## src/rtl/sseg_scan_decoder.sv

```systemverilog
// sseg_scan_decoder
// Snoops a multiplexed seven-segment scan bus (active-low cathodes and anodes),
// waits for each digit slot to settle, decodes the glyph back to a hex nibble
// plus decimal point, and publishes a complete frame once every digit was seen.
module sseg_scan_decoder #(
    parameter int NUM_DIGITS    = 8,
    parameter int STABLE_CYCLES = 4
) (
    input  logic                    clk,
    input  logic                    rst_n,
    input  logic [7:0]              sseg_ca,
    input  logic [7:0]              sseg_an,
    output logic [4*NUM_DIGITS-1:0] digits,
    output logic [NUM_DIGITS-1:0]   dp,
    output logic [NUM_DIGITS-1:0]   digit_ok,
    output logic                    frame_valid
);

    localparam int CNT_W = $clog2(STABLE_CYCLES + 1);
    localparam int IDX_W = (NUM_DIGITS > 1) ? $clog2(NUM_DIGITS) : 1;

    typedef enum logic [1:0] {
        IDLE   = 2'd0,
        SETTLE = 2'd1,
        HOLD   = 2'd2
    } state_t;

    state_t                  state_reg, state_next;
    logic [CNT_W-1:0]        cnt_reg, cnt_next;
    logic [7:0]              ca_reg, an_reg;
    logic [7:0]              ca_prev_reg, an_prev_reg;
    logic [NUM_DIGITS-1:0]   seen_reg, seen_next;
    logic [NUM_DIGITS-1:0]   slot_sel;
    logic                    slot_active;
    logic [IDX_W-1:0]        slot_idx;
    logic                    pair_changed;
    logic                    capture;
    logic                    frame_fire;
    logic [3:0]              glyph_nib;
    logic                    glyph_ok;
    logic [4*NUM_DIGITS-1:0] shadow_digits;
    logic [NUM_DIGITS-1:0]   shadow_dp;
    logic [NUM_DIGITS-1:0]   shadow_ok;

    // Active-low 7-segment code (bit0 = a .. bit6 = g) back to {legal, nibble}.
    function automatic logic [4:0] decode_glyph(input logic [6:0] seg);
        logic [4:0] res;
        case (seg)
            7'h40:   res = {1'b1, 4'h0};
            7'h79:   res = {1'b1, 4'h1};
            7'h24:   res = {1'b1, 4'h2};
            7'h30:   res = {1'b1, 4'h3};
            7'h19:   res = {1'b1, 4'h4};
            7'h12:   res = {1'b1, 4'h5};
            7'h02:   res = {1'b1, 4'h6};
            7'h78:   res = {1'b1, 4'h7};
            7'h00:   res = {1'b1, 4'h8};
            7'h10:   res = {1'b1, 4'h9};
            7'h08:   res = {1'b1, 4'hA};
            7'h03:   res = {1'b1, 4'hB};
            7'h46:   res = {1'b1, 4'hC};
            7'h21:   res = {1'b1, 4'hD};
            7'h06:   res = {1'b1, 4'hE};
            7'h0E:   res = {1'b1, 4'hF};
            default: res = {1'b0, 4'h0};
        endcase
        return res;
    endfunction

    // Register the scan bus once, and keep the previous registered pair for change detection.
    always_ff @(posedge clk or negedge rst_n) begin
        if (!rst_n) begin
            ca_reg      <= 8'hFF;
            an_reg      <= 8'hFF;
            ca_prev_reg <= 8'hFF;
            an_prev_reg <= 8'hFF;
        end else begin
            ca_reg      <= sseg_ca;
            an_reg      <= sseg_an;
            ca_prev_reg <= ca_reg;
            an_prev_reg <= an_reg;
        end
    end

    assign slot_sel     = ~an_reg[NUM_DIGITS-1:0];
    assign slot_active  = $onehot(slot_sel);
    assign pair_changed = (ca_reg != ca_prev_reg) || (an_reg != an_prev_reg);
    assign frame_fire   = (seen_reg == {NUM_DIGITS{1'b1}});
    assign {glyph_ok, glyph_nib} = decode_glyph(ca_reg[6:0]);

    // Index of the single lit anode (meaningful only while slot_active).
    always_comb begin
        slot_idx = '0;
        for (int i = 0; i < NUM_DIGITS; i++) begin
            if (slot_sel[i]) begin
                slot_idx = IDX_W'(i);
            end
        end
    end

    // FSM state and settle counter registers.
    always_ff @(posedge clk or negedge rst_n) begin
        if (!rst_n) begin
            state_reg <= IDLE;
            cnt_reg   <= '0;
        end else begin
            state_reg <= state_next;
            cnt_reg   <= cnt_next;
        end
    end

    // Next-state: settle on a one-hot slot, capture once stable, hold until the pair moves.
    always_comb begin
        state_next = state_reg;
        cnt_next   = cnt_reg;
        capture    = 1'b0;
        case (state_reg)
            IDLE: begin
                if (slot_active) begin
                    state_next = SETTLE;
                    cnt_next   = CNT_W'(1);
                end
            end
            SETTLE: begin
                if (pair_changed) begin
                    state_next = slot_active ? SETTLE : IDLE;
                    cnt_next   = CNT_W'(1);
                end else if (cnt_reg == CNT_W'(STABLE_CYCLES)) begin
                    capture    = 1'b1;
                    state_next = HOLD;
                end else begin
                    cnt_next = cnt_reg + CNT_W'(1);
                end
            end
            HOLD: begin
                if (pair_changed) begin
                    state_next = slot_active ? SETTLE : IDLE;
                    cnt_next   = CNT_W'(1);
                end
            end
            default: begin
                state_next = IDLE;
                cnt_next   = '0;
            end
        endcase
    end

    // Seen mask clears when a frame is published; a same-cycle capture opens the next frame.
    always_comb begin
        seen_next = frame_fire ? '0 : seen_reg;
        if (capture) begin
            seen_next[slot_idx] = 1'b1;
        end
    end

    // Seen-mask register.
    always_ff @(posedge clk or negedge rst_n) begin
        if (!rst_n) begin
            seen_reg <= '0;
        end else begin
            seen_reg <= seen_next;
        end
    end

    // One shadow slot per digit; the latest capture of a digit wins until the frame is published.
    generate
        for (genvar gi = 0; gi < NUM_DIGITS; gi++) begin : g_shadow
            logic [3:0] nib_reg;
            logic       dp_reg;
            logic       ok_reg;

            // Capture the decoded glyph when this digit's slot is the one being captured.
            always_ff @(posedge clk or negedge rst_n) begin
                if (!rst_n) begin
                    nib_reg <= 4'h0;
                    dp_reg  <= 1'b0;
                    ok_reg  <= 1'b0;
                end else if (capture && (slot_idx == IDX_W'(gi))) begin
                    nib_reg <= glyph_nib;
                    dp_reg  <= ~ca_reg[7];
                    ok_reg  <= glyph_ok;
                end
            end

            assign shadow_digits[4*gi +: 4] = nib_reg;
            assign shadow_dp[gi]            = dp_reg;
            assign shadow_ok[gi]            = ok_reg;
        end
    endgenerate

    // Publish the completed frame and pulse frame_valid for one cycle.
    always_ff @(posedge clk or negedge rst_n) begin
        if (!rst_n) begin
            digits      <= '0;
            dp          <= '0;
            digit_ok    <= '0;
            frame_valid <= 1'b0;
        end else begin
            frame_valid <= frame_fire;
            if (frame_fire) begin
                digits   <= shadow_digits;
                dp       <= shadow_dp;
                digit_ok <= shadow_ok;
            end
        end
    end

endmodule

```

## config.mk

```make
export PLATFORM = ihp-sg13g2
export DESIGN_NAME = sseg_scan_decoder
export DESIGN_NICKNAME = d
export VERILOG_FILES = /design/src/rtl/sseg_scan_decoder.sv
export SDC_FILE = /design/constraint.sdc
export NUM_CORES = 1
export LEC_CHECK = 0
export BUFFER_PORTS_ARGS = -buffer_cell sg13g2_buf_2
export CAP_MARGIN = 20
export CORE_ASPECT_RATIO = 1.4
export CORE_MARGIN = 18
export CORE_UTILIZATION = 54
export DETAILED_ROUTE_END_ITERATION = 7
export GPL_TIMING_DRIVEN = 1
export PLACE_DENSITY = 0.86
export SYNTH_ARGS = -nofsm -noshare
export SYNTH_HDL_FRONTEND = slang
export SYNTH_SLANG_ARGS = --single-unit
```

## constraint.sdc

```tcl
create_clock -name clk -period 1.7 [get_ports clk]
set_clock_uncertainty 0.1 [all_clocks]
set_input_delay 0.255 -clock clk [delete_from_list [all_inputs] [get_ports clk]]
set_output_delay 0.255 -clock clk [all_outputs]
set_load 0.01 [all_outputs]
```

## After elaboration in Yosys (flattened, before gate mapping)

Index checks and enable logic that the tools add are counted.

| operators by class | value |
|---|---|
| add/subtract/negate cells | 8 |
| $mul | 0 |
| divide/modulo/power cells | 0 |
| magnitude comparators | 2 |
| equal/unequal tests | 33 |
| shifts and indexed selects | 0 |
| mux-type cells | 26 |
| bitwise logic cells | 3 |
| reductions and logical operators | 15 |

Operators with widths:

| cell | number |
|---|---|
| one-hot mux 5 bit (16 select lines) | 1 |
| 2-to-1 mux 3 bit | 10 |
| equality test 7 bit (second input constant) | 4 |
| equality test 7 x 5 -> 1 bit (second input constant) | 3 |
| equality test 7 x 6 -> 1 bit (second input constant) | 3 |
| 2-to-1 mux 8 bit | 2 |
| != test 8 bit | 2 |
| equality test 3 bit (second input constant) | 5 |
| equality test 7 x 2 -> 1 bit (second input constant) | 2 |
| equality test 7 x 4 -> 1 bit (second input constant) | 2 |
| logical AND 1 bit | 9 |
| one-hot mux 3 bit (3 select lines) | 1 |
| adder 1 x 1 -> 2 bit | 4 |
| equality test 8 bit (second input constant) | 1 |
| 2-to-1 mux 2 bit | 4 |
| inverter 8 bit | 1 |
| OR 8 bit | 1 |
| equality test 7 x 3 -> 1 bit (second input constant) | 1 |
| logical NOT 7 bit | 1 |
| adder 2 x 2 -> 3 bit | 2 |
| equality test 3 x 2 -> 1 bit (second input constant) | 2 |
| 2-to-1 mux 1 bit | 6 |
| != test 3 bit (second input constant) | 2 |
| one-hot mux 2 bit (3 select lines) | 1 |
| other kinds (15) | 17 |

| storage, ports and cells | value |
|---|---|
| register bits | 142 |
| bits in latches | 0 |
| bits in writable memories | 0 |
| bits in read-only memories | 0 |
| output and inout bits | 49 |
| logic and storage cells | 122 |
| memories kept | 0 |

## Depth between registers and ports, before layout

Gate-level depths: netlist (run 1).

| logic depth | value |
|---|---|
| depth in word-level cells | 14 |
| gate-level depth with buffers | 9 |
| mapped depth without buffers | 6 |

## Worst setup path after synthesis (run 1)

No wires, ideal clock.

| path | value |
|---|---|
| path kind | flip-flop to flip-flop |
| start | register ca_reg[6] |
| end | register g_shadow[4].dp_reg |
| setup time | 118 ps |
| arrival | 1309 ps |
| path slack | 173 ps |
| stages on the path, launching flop included | 10 |
| buffers on the path | 3 |
| clock period less this slack | 1527 ps |
| cells stage by stage | dfrbpq_1 -> buf_8 -> xor2_1 -> nor4_2 -> nand4_1 -> buf_4 -> nor4_2 -> nand4_1 -> buf_4 -> mux2_1 |

| between the ends | value |
|---|---|
| word-level cells in the longest chain between the ends | 5 |

RTL lines:

| what | RTL line | source |
|---|---|---|
| start: declaration | 30 | `logic [7:0] ca_reg, an_reg;` |
| start signal: assignment | 78 | `ca_reg <= sseg_ca;` |
| != test 8 bit | 87 | `assign pair_changed = (ca_reg != ca_prev_reg) \|\| (an_reg != an_prev_reg);` |
| logical OR 1 bit | 87 |  |
| 2-to-1 mux 1 bit | 125 | `if (pair_changed) begin` |
| 2-to-1 mux 1 bit | 117 | `case (state_reg)` |
| logical AND 1 bit | 178 | `end else if (capture && (slot_idx == IDX_W'(gi))) begin` |
| end signal: assignment | 180 | `dp_reg <= ~ca_reg[7];` |
| end: declaration | 169 | `logic dp_reg;` |

No other way between the ends.
A chain may end at the register's enable or synchronous reset.

## Final worst setup path (run 1)

| path | value |
|---|---|
| start | register ca_reg[0] |
| end | register g_shadow[2].nib_reg[0] |

| between the ends | value |
|---|---|
| word-level cells in the longest chain between the ends | 5 |

RTL lines:

| what | RTL line | source |
|---|---|---|
| != test 8 bit | 87 |  |
| logical OR 1 bit | 87 |  |
| 2-to-1 mux 1 bit | 125 |  |
| 2-to-1 mux 1 bit | 117 |  |
| logical AND 1 bit | 178 |  |
| end signal: assignment | 179 | `nib_reg <= glyph_nib;` |
| end: declaration | 168 | `logic [3:0] nib_reg;` |

Parallel ways exist; a longest one is shown, timed or not.

==> key figures, run 1 <==
Routing
  • Vias: between 4000 and 5000
  • Routed wire length: 17.9 mm
  • First-pass DRT Iterations: 4
  • Residual DRC count: 0
  • DR vias/cell: 6.25
  • Wire length per cell: about 28 µm
  • DR iter-0 viols: 292
  • DRT antenna net count: 0

Floorplan
  • Top-level port count: between 60 and 70
  • Chip height: around 200 µm
  • FP Rows: 44
  • N_taps: 0
  • Die area: 31700 µm²
  • Core area: 19800 µm²
  • Die W: 156 µm
  • Initial Utilization: 54.7%

Clocking
  • CTS tree: built
  • Clock transition at path regs: 0.03 ns
  • Max H-tree Level: 5
  • CTS Buf Count: 49
  • CTS Buffer Depth: 3
  • CTS sink cnt: roughly 140
  • Clock network latency to the later pin of the worst-skew pair: 0.37 ns
  • Root buf cell: buf_8

STA
  • Achievable frequency: 0.617 GHz
  • Min Tclk post-route: 1.62 ns
  • Max-fanout violation count: 1
  • Final setup viols: 0
  • Final Hold Viols: 0
  • Slew Limit Fails: 0
  • Slew margin rel.: between 80% and 90%
  • Worst slew pin tran: 0.254 ns
  • Final period util: 95.3%

Hold path
  • WHS Path Cells: 0
  • End of the worst hold path: ca_prev_reg[7]
  • Hold Crit Start: ca_reg[7]
  • Worst Hold Class: reg -> reg

Setup path
  • Crit. End Element: register
  • Worst EP arrival: 1.76 ns
  • Required @ worst endpoint: 1.84 ns
  • R2r setup slk: 0.08 ns
  • Reg-to-reg startpoint: ca_reg[0]
  • Crit path launch type: register
  • Reg2Reg Depth: 8
  • CP Max Fanout: 7
  • Critical path class: reg -> reg
  • Critical R2R Capture: g_shadow[2].nib_reg[0]

GRT
  • Total Routing Usage GR: ~8.0%
  • First-pass GRT wire length: 28.6 mm
  • Vias in the first global route: 4080
  • Largest net degree at the start of global routing: 17
  • Initial antenna violation count: 0
  • GRT overflow: 0

Layout
  • Filler cell count: 817
  • Fin util: between 60% and 70%
  • Antenna cells: 0
  • Synth-to-layout area growth: 24.5%
  • Nets: 648
  • Share of layout cells above drive strength 1: 21.8%
  • Design Area, Final: 13500 µm²
  • Register Area: 6960 µm²
  • Multi-input logic area: roughly 3300 µm²

Synthesis
  • Synth cell count leaders: dfrbpq_1, mux2_1, inv_1
  • Main flop type after synthesis: dfrbpq_1
  • Share of the synthesized area in the top cell type: 64.2%
  • Syn Inst Count: 461
  • Netlist Area Pre-Place: 10800 µm²
  • Yosys warns: 1
  • Register area share after synthesis: between 60% and 70%
  • Area contributors post-synth: dfrbpq_1, mux2_1, xor2_1
  • Syn Nets: 479
  • Cell taking the most area after synthesis: dfrbpq_1
  • Syn Area/Cell: 23.5 µm²
  • Most frequent cell after synthesis: dfrbpq_1
  • Number of synthesized register bits: 142
  • Synth unique cells: 31

Place
  • DP Area: 11600 µm²
  • Post-DP HPWL: between 10 and 15 mm
  • Routability cong.: about 0.52
  • Buffers on Ports: 66

Power and ir drop
  • Pwr dens: 649 nW/µm²
  • Maximum vdd drop: 11200 µV
  • P_leak: roughly 510 nW

Status
  • Outcome: finished, violations left
  • Failing checks: max-fanout violations

Job
  • Max-Cap Viols: 0
## report_power, final
group	total [W]	switching (W)	internal [W]
registers	0.00455	0.0000157	0.00454
logic	0.000219	0.000129	0.0000899
clock network	0.00399	0.00118	0.00281
## final cells by class
cell class              instances  area share (%)
multi-input cells             248            24.8
inverters                      37            1.49
repair buffers                152            10.4
flip-flops and latches        142            51.6
clock inverters                14           0.565
clock buffers                  49            11.1
## worst max path at each step
stage	startpoint	end	slack [ns]
2_1_floorplan	ca_reg[6]	g_shadow[4].dp_reg	0.17
3_3_place_gp	ca_reg[0]	g_shadow[2].nib_reg[0]	0.06
3_5_place_dp	ca_reg[0]	g_shadow[2].nib_reg[0]	0.003
4_1_cts	ca_reg[0]	g_shadow[0].dp_reg	0.001
5_1_grt	ca_reg[0]	g_shadow[2].nib_reg[0]	-0.02
6_report	ca_reg[0]	g_shadow[2].nib_reg[0]	0.08
## placed cells by master, fill, tap and decap left out, drive strengths merged
cell,Yosys,final
xor2,16,16
nand3,8,8
dlygate4sd3,0,16
nand4,8,8
a221oi,3,3
mux2,99,99
a22oi,3,3
nor2b,6,6
or4,2,2
o21ai,17,17
or2,2,2
xnor2,2,2
and4,1,1
buf,34,185
and2,7,7
dfrbpq,142,142
nor4,8,8
a21o,5,5
nand2,15,15
and3,1,1
inv,37,51
nand2b,5,5
nand3b,1,1
nor3,10,10
nor2,18,18
a21oi,11,11
## routing by layer
metal	track usage [%]	wire (µm)	up-vias	part of all wire, %
Metal1	-	-	2040	-
Metal2	22.2	10400	1813	58
Metal3	10.6	6670	154	37
Metal4	0.495	890	3	5.0
Metal5	0	17	-	0.095
## kinds of logic (layout without fill, tap and decap cells)
logic type / after synthesis / in the layout / synth area share (%)
AO/OA/AOI/OAI: 39 / 39 / 3.63
XOR/XNOR: 18 / 18 / 2.41
buffers and inverters: 71 / 252 / 5.19
flip-flops: 142 / 142 / 64.2
multiplexers: 99 / 99 / 16.6
AND/OR/NAND/NOR: 92 / 92 / 8.00
## per-stage QoR
stage	setup TNS, ns	std cells	total power (W)	setup WS, ns	hold WS (ns)
floorplan	0	461	0.00469	0.173	0.0922
global placement	0	559	0.00477	0.0597	0.124
detailed placement	0	559	0.00478	0.00341	0.131
CTS	0	638	0.00878	0.00148	0.132
global route	-0.0276	642	0.00897	-0.0218	0.135
finish	0	642	0.00876	0.0792	0.131
## critical path: stages, from the launching register on
cell and delay (ns):
dfrbpq_1 0.18, xor2_1 0.11, nor4_2 0.18, nand4_1 0.19, buf_2 0.15, nor2_2 0.10
nand4_1 0.15, buf_2 0.17, mux2_1 0.17
## repair_timing
item	4_1_cts	5_1_grt
setup buffers	0	4
hold endpoints to repair	16	0
pin swaps	1	3
resized for setup	2	11
setup endpoints to repair	10	51
hold buffers	16	0
No activity file was read; power rests on OpenSTA's default activity.
==> inputs of run 2 (changes only) <==
Settings changed: CORE_UTILIZATION 54 to 52, PLACE_DENSITY 0.86 to 0.87.
Clock period 1.7 ns to 1.35 ns, I/O delays scaled along.
==> run 2 against run 1 <==
Net effect: the flow finishes with violations (max-fanout violations, negative setup slack); clock power rose by 26%; via count rose by 2.6%; critical path depth did not move; utilization rose by 0.49 points; final cell count rose by 3.1%; sequential share of layout area fell by 1.3 points; hold slack got worse by 0.042 ns; sequential cell count did not move; combinational power rose by 43%; design area rose by 2.7%; global-route usage rose by 0.43 points; maximum frequency rose by 4.4%; largest power group unchanged.
==> key figures, run 2 (same netlist as run 1, synthesis figures left out) <==
Power and ir drop
  • Pwr dens: 800 nW/µm² (was 649 nW/µm²)
  • Sequential share of power: 51.7% (was 52.0%)
  • Maximum vdd drop: 18000 µV (was 11200 µV)
  • NetSw: 0.00169 W (was 0.00132 W)
  • P_leak: 525 nW (was 514 nW)
  • P_int: 0.00939 W (was 0.00744 W)
  • Clock network fraction of total power: 45.4% (was 45.5%)
  • Net Sw Frac: 15.3% (was 15.1%)
  • Comb pwr share: 2.8% (was 2.5%)

Setup path
  • Worst EP arrival: 1.69 ns (was 1.76 ns)
  • Critical path class: reg -> reg (unchanged)
  • CP Max Fanout: 7 (unchanged)
  • Critical Path Start: an_reg[4] (was ca_reg[0])
  • Crit path top cell by count: nor4_2
  • Worst Path Buf+Inv: 2 (unchanged)
  • Reg2Reg Depth: 8 (unchanged)
  • Slowest cell on crit path: nor4_2 (was nand4_1)
  • Worst path cell trace: xor2_1 -> nor4_2 -> nand4_1 -> nor4_2 -> buf_2 -> nand3_1 -> buf_8 -> mux2_1 (was xor2_1 -> nor4_2 -> nand4_1 -> buf_2 -> nor2_2 -> nand4_1 -> buf_2 -> mux2_1)
  • Crit. End Element: register (unchanged)
  • Reg-to-reg startpoint: an_reg[4] (was ca_reg[0])
  • Required @ worst endpoint: 1.49 ns (was 1.84 ns)
  • Critical R2R Capture: g_shadow[6].dp_reg (was g_shadow[2].nib_reg[0])
  • Slowest stage delay, CP: 0.20 ns (was 0.19 ns)
  • R2r setup slk: -0.20 ns (was 0.08 ns)
  • Crit path launch type: register (unchanged)
  • Crit path max-delay family: simple AND/OR/NAND/NOR gates (unchanged)

Clocking
  • CTS tree: built (unchanged)
  • CTS sink cnt: 142 (unchanged)
  • Clock transition at path regs: 0.02 ns (was 0.03 ns)
  • Root buf cell: buf_8 (unchanged)
  • Max H-tree Level: 5 (unchanged)
  • Clock network latency to the later pin of the worst-skew pair: 0.36 ns (was 0.37 ns)
  • CTS Buf Count: 49 (unchanged)
  • CTS Buffer Depth: 3 (unchanged)

Layout
  • Nets: 668 (was 648)
  • Filler cell count: 827 (was 817)
  • Most frequent cells in the layout: dfrbpq_1, mux2_1, buf_2, buf_1, inv_1 (unchanged)
  • Multi-input logic area: 3370 µm² (was 3350 µm²)
  • Fin cells: 662 (was 642)
  • Share of layout cells above drive strength 1: 24.9% (was 21.8%)
  • Register Area: 6960 µm² (about the same)
  • Most common cell after layout, fill and taps aside: dfrbpq_1 (unchanged)
  • Antenna cells: 0 (unchanged)
  • Fin util: 68.6% (was 68.1%)
  • Synth-to-layout area growth: 27.9% (was 24.5%)

Routing
  • DR iter-0 viols: 377 (was 292)
  • Vias: 4115 (was 4010)
  • Routed wire length: 19.6 mm (was 17.9 mm)
  • DR vias/cell: 6.22 (was 6.25)
  • Residual DRC count: 0 (unchanged)
  • Wire length per cell: 29.6 µm (was 27.9 µm)
  • DRT antenna net count: 0 (unchanged)
  • First-pass DRT Iterations: 4 (unchanged)

GRT
  • Initial antenna violation count: 0 (unchanged)
  • Largest net degree at the start of global routing: 17 (unchanged)
  • Vias in the first global route: 4273 (was 4080)
  • GRT overflow: 0 (unchanged)
  • First-pass GRT wire length: 30.9 mm (was 28.6 mm)
  • Total Routing Usage GR: 8.43% (was 8.00%)

Status
  • Failing checks: max-fanout violations, negative setup slack (was max-fanout violations)
  • Outcome: finished, violations left (unchanged)

Place
  • Buffers on Ports: 66 (unchanged)
  • Routability cong.: 0.516 (was 0.519)
  • Dpl cells: 577 (was 559)
  • Post-DP HPWL: 13.3 mm (was 12.4 mm)

Job
  • Max-Cap Viols: 0 (unchanged)

STA
  • Min Tclk post-route: 1.55 ns (was 1.62 ns)
  • Setup slack after layout: -0.203 ns (was 0.0792 ns)
  • Slew margin rel.: 90.0% (was 89.9%)
  • Achievable frequency: 0.644 GHz (was 0.617 GHz)
  • Setup repair after global routing missed its margin: yes
  • Final Hold Viols: 0 (unchanged)
  • Worst slew pin tran: 0.251 ns (was 0.254 ns)
  • Final setup viols: 60 (was 0)
  • Slew Limit Fails: 0 (unchanged)
  • Final period util: 115% (was 95.3%)
  • Max-fanout violation count: 1 (unchanged)

Floorplan
  • Top-level port count: 67 (unchanged)
  • Die W: 158 µm (was 156 µm)
  • Core area: 20200 µm² (was 19800 µm²)
  • Die area: 32700 µm² (was 31700 µm²)
  • Chip height: 207 µm (was 204 µm)
  • Initial Utilization: 53.7% (was 54.7%)
  • FP Rows: 44 (unchanged)
  • N_taps: 0 (unchanged)

Hold path
  • Worst Hold Class: in -> async (was reg -> reg)
## run 2: cell count changes in the layout (fill, tap and decap cells not counted), sizes merged
cell,previous run,this run
buf,185,205
## run 2: cell type report
cell class                 count  share of cell area (%)
sequential                   142                    50.2
multi-input combinational    248                    24.3
timing repair buffer         172                    12.6
clock buffer                  49                    10.9
inverter                      37                    1.45
clock inverter                14                   0.550
## run 2: worst max-delay path by stage
stage | slack [ns] | cells past startpoint | endpoint
CTS | -0.22 | 8 | g_shadow[6].dp_reg
floorplan | -0.12 | 9 | g_shadow[4].dp_reg
detailed placement | -0.27 | 8 | g_shadow[1].nib_reg[2]
global route | -0.32 | 8 | g_shadow[6].dp_reg
global placement | -0.18 | 8 | g_shadow[3].nib_reg[2]
finish | -0.20 | 8 | g_shadow[6].dp_reg
## run 2: per-layer routing
layer	vias to the layer above	routed length, µm	global-route usage [%]
Metal1	2083	-	-
Metal2	1870	11300	23.5
Metal3	162	7230	11.1
Metal4	0	1070	0.410
Metal5	-	0	0
## run 2: timing repair
action	in CTS	in global routing
endpoints found under the setup margin	60	60
setup buffers	5	1
resized for setup	17	7
pin swaps	10	10
endpoints found under the hold margin	16	0
hold buffers	16	0
## run 2: power by group through the flow
stage,Clock (W),Sequential (W),Combinational (W)
after floorplan,0,0.00577,0.000137
after global placement,0,0.00577,0.000252
after detailed placement,0,0.00577,0.000266
after CTS,0.00507,0.00573,0.000309
after global routing,0.00525,0.00573,0.000346
final,0.00504,0.00573,0.000314
## run 2: worst register-to-register path, delay by kind of cell (launching register included)
family	cells	stage delay [ns]
muxes	1	0.14
DFF	1	0.19
buffers and inverters	2	0.26
and+or+nand+nor	4	0.64
xor gates and xnor gates	1	0.10
## run 2: per-stage QoR
stage	instance area [µm²]	hold slack, ns	setup WS, ns	setup TNS [ns]	total power, W
2_1_floorplan	10900	0.0922	-0.116	-2.47	0.00591
3_3_place_gp	11900	0.190	-0.183	-7.84	0.00602
3_5_place_dp	11900	0.194	-0.266	-10.23	0.00604
4_1_cts	13800	0.0786	-0.218	-9.07	0.0111
5_1_grt	13900	0.0833	-0.317	-15.35	0.0113
6_report	13900	0.0882	-0.203	-9.30	0.0111
==> inputs of run 3 (changes only) <==
Settings changed: PLACE_DENSITY 0.87 to 0.78.
==> run 3 against run 2 <==
Net effect: the flow still finishes with violations (max-fanout violations, negative setup slack); setup slack improved by 0.0067 ns; sequential power about the same; utilization increased by 0.13 points; highest routed layer unchanged.
==> key figures, run 3 (same netlist as run 1, synthesis figures left out) <==
Status
  • Outcome: finished, violations left (unchanged)
  • Failing checks: max-fanout violations, negative setup slack (unchanged)

Clocking
  • CTS Buf Count: 49 (unchanged)
  • CTS sink cnt: 142 (unchanged)
  • Clock network latency to the later pin of the worst-skew pair: 0.37 ns (was 0.36 ns)
  • Root buf cell: buf_8 (unchanged)
  • CTS Buffer Depth: 3 (unchanged)
  • CTS tree: built (unchanged)
  • Clock transition at path regs: 0.03 ns (was 0.02 ns)
  • Max H-tree Level: 5 (unchanged)

Hold path
  • Worst Hold Class: in -> async (unchanged)

Setup path
  • Crit. End Element: register (unchanged)
  • Slowest stage delay, CP: 0.18 ns (was 0.20 ns)
  • Crit path launch type: register (unchanged)
  • Worst EP arrival: 1.69 ns (about the same)
  • Slowest cell on crit path: dfrbpq_2 (was nor4_2)
  • Crit path max-delay family: simple AND/OR/NAND/NOR gates (unchanged)
  • Critical path class: reg -> reg (unchanged)
  • Worst path cell trace: xor2_1 -> nor4_2 -> nand4_1 -> buf_2 -> nor4_2 -> nand4_1 -> buf_4 -> mux2_1 (was xor2_1 -> nor4_2 -> nand4_1 -> nor4_2 -> buf_2 -> nand3_1 -> buf_8 -> mux2_1)
  • CP Max Fanout: 7 (unchanged)
  • Required @ worst endpoint: 1.49 ns (about the same)
  • Worst Path Buf+Inv: 2 (unchanged)

Floorplan
  • FP Rows: 44 (unchanged)
  • Chip height: 207 µm (unchanged)
  • Die W: 158 µm (unchanged)
  • Core area: 20200 µm² (unchanged)
  • Initial Utilization: 53.7% (unchanged)
  • Die area: 32700 µm² (unchanged)
  • N_taps: 0 (unchanged)
  • Top-level port count: 67 (unchanged)

STA
  • Final setup viols: 60 (unchanged)
  • Min Tclk post-route: 1.55 ns (about the same)
  • Setup slack after layout: -0.196 ns (was -0.203 ns)
  • Achievable frequency: 0.647 GHz (was 0.644 GHz)
  • Max-fanout violation count: 1 (unchanged)
  • Slew Limit Fails: 0 (unchanged)
  • Final period util: 115% (about the same)
  • Final Hold Viols: 0 (unchanged)
  • Setup repair after global routing missed its margin: yes (unchanged)
  • Slew margin rel.: 89.4% (was 90.0%)
  • Worst slew pin tran: 0.265 ns (was 0.251 ns)

Routing
  • DRT antenna net count: 0 (unchanged)
  • DR vias/cell: 6.14 (was 6.22)
  • Vias: 4067 (was 4115)
  • Wire length on Metal4: 783 µm (was 1.07 mm)
  • Metal2 Routed Length: 11.0 mm (was 11.3 mm)
  • WL Metal3: 7.00 mm (was 7.23 mm)
  • Wire length per cell: 28.4 µm (was 29.6 µm)
  • DR iter-0 viols: 238 (was 377)
  • Routed wire length: 18.8 mm (was 19.6 mm)
  • First-pass DRT Iterations: 4 (unchanged)
  • Residual DRC count: 0 (unchanged)

Layout
  • Share of layout cells above drive strength 1: 26.0% (was 24.9%)
  • Most common cell after layout, fill and taps aside: dfrbpq_1 (unchanged)
  • Most frequent cells in the layout: dfrbpq_1, mux2_1, buf_2, inv_1, buf_1 (was dfrbpq_1, mux2_1, buf_2, buf_1, inv_1)
  • Antenna cells: 0 (unchanged)
  • Design Area, Final: 13900 µm² (about the same)
  • Fin util: 68.8% (was 68.6%)
  • Filler cell count: 830 (was 827)
  • Multi-input logic area: 3370 µm² (about the same)
  • Fin cells: 662 (unchanged)
  • Nets: 668 (unchanged)
  • Synth-to-layout area growth: 28.1% (was 27.9%)
  • Register Area: 6960 µm² (unchanged)

Power and ir drop
  • P_leak: 524 nW (was 525 nW)
  • Pwr Total: 0.0111 W (about the same)
  • Maximum vdd drop: 15400 µV (was 18000 µV)
  • Pwr dens: 797 nW/µm² (was 800 nW/µm²)

GRT
  • First-pass GRT wire length: 29.7 mm (was 30.9 mm)
  • Initial antenna violation count: 0 (unchanged)
  • Largest net degree at the start of global routing: 17 (unchanged)
  • Total Routing Usage GR: 8.06% (was 8.43%)
  • GRT overflow: 0 (unchanged)
  • Vias in the first global route: 4209 (was 4273)

Place
  • Dpl cells: 576 (was 577)
  • Setup WS pre-CTS: -0.346 ns (was -0.266 ns)
  • DP Area: 11800 µm² (was 11900 µm²)
  • Buffers on Ports: 66 (unchanged)
  • Routability cong.: 0.524 (was 0.516)
  • Post-DP HPWL: 13.1 mm (was 13.3 mm)

Job
  • Max-Cap Viols: 0 (unchanged)
-- run 3: cell types whose count changed in the layout (fill, tap and decap cells not counted) --
| cell | delta |
|---|---|
| nor3_2 | +1 |
| mux2_1 | -1 |
| buf_1 | -6 |
| buf_2 | +6 |
| buf_8 | +2 |
| nor4_2 | -1 |
| nor3_1 | -1 |
| nor4_1 | +1 |
| buf_4 | -2 |
| mux2_2 | +1 |
-- run 3: power breakdown --
group          internal (W)  switching (W)  total [W]
combinational      0.000140       0.000176   0.000317
sequential          0.00571      0.0000179    0.00573
clock               0.00354        0.00149    0.00503
total               0.00939        0.00168     0.0111
-- run 3: final cells by class --
| class | instances | share of cell area, % |
|---|---|---|
| clock buffers | 49 | 10.8 |
| multi-input cells | 248 | 24.3 |
| clock inverters | 14 | 0.549 |
| flip-flops and latches | 142 | 50.1 |
| repair buffers | 172 | 12.8 |
| inverters | 37 | 1.45 |
-- run 3: path summary, 6_finish.rpt --
path / start / endpoint / slack (ns) / cells after the start
hold reg to reg: ca_reg[0] / ca_prev_reg[0] / 0.21 / 1
hold / removal: rst_n / digits[17] / 0.007 / 1
max in group asynchronous: rst_n / ca_prev_reg[2] / 0.63 / 4
min in group clk: ca_reg[0] / ca_prev_reg[0] / 0.21 / 1
setup reg to reg: ca_prev_reg[1] / g_shadow[4].nib_reg[3] / -0.20 / 8
setup / recovery: ca_prev_reg[1] / g_shadow[4].nib_reg[3] / -0.20 / 8
-- run 3: what timing repair did --
action,in CTS,in global routing
endpoints found under the setup margin,61,62
resized for setup,19,8
gates cloned,0,0
pin swaps,11,10
setup buffers,4,3
hold endpoints to repair,16,0
hold buffers,16,0
-- run 3: layer usage --
metal   vias up  share of wire (%)  track usage (%)
Metal1     2084                  -                -
Metal2     1860                 59             22.6
Metal3      123                 37             10.7
Metal4        0                4.2            0.178
Metal5        -                  0                0
-- run 3: metrics by stage --
| stage | TNS [ns] | hold WS, ns |
|---|---|---|
| floorplan | -2.47 | 0.0922 |
| global placement | -11.71 | 0.182 |
| detailed placement | -13.33 | 0.191 |
| CTS | -9.30 | 0.00504 |
| global route | -12.89 | 0.000490 |
| finish | -7.91 | 0.00658 |
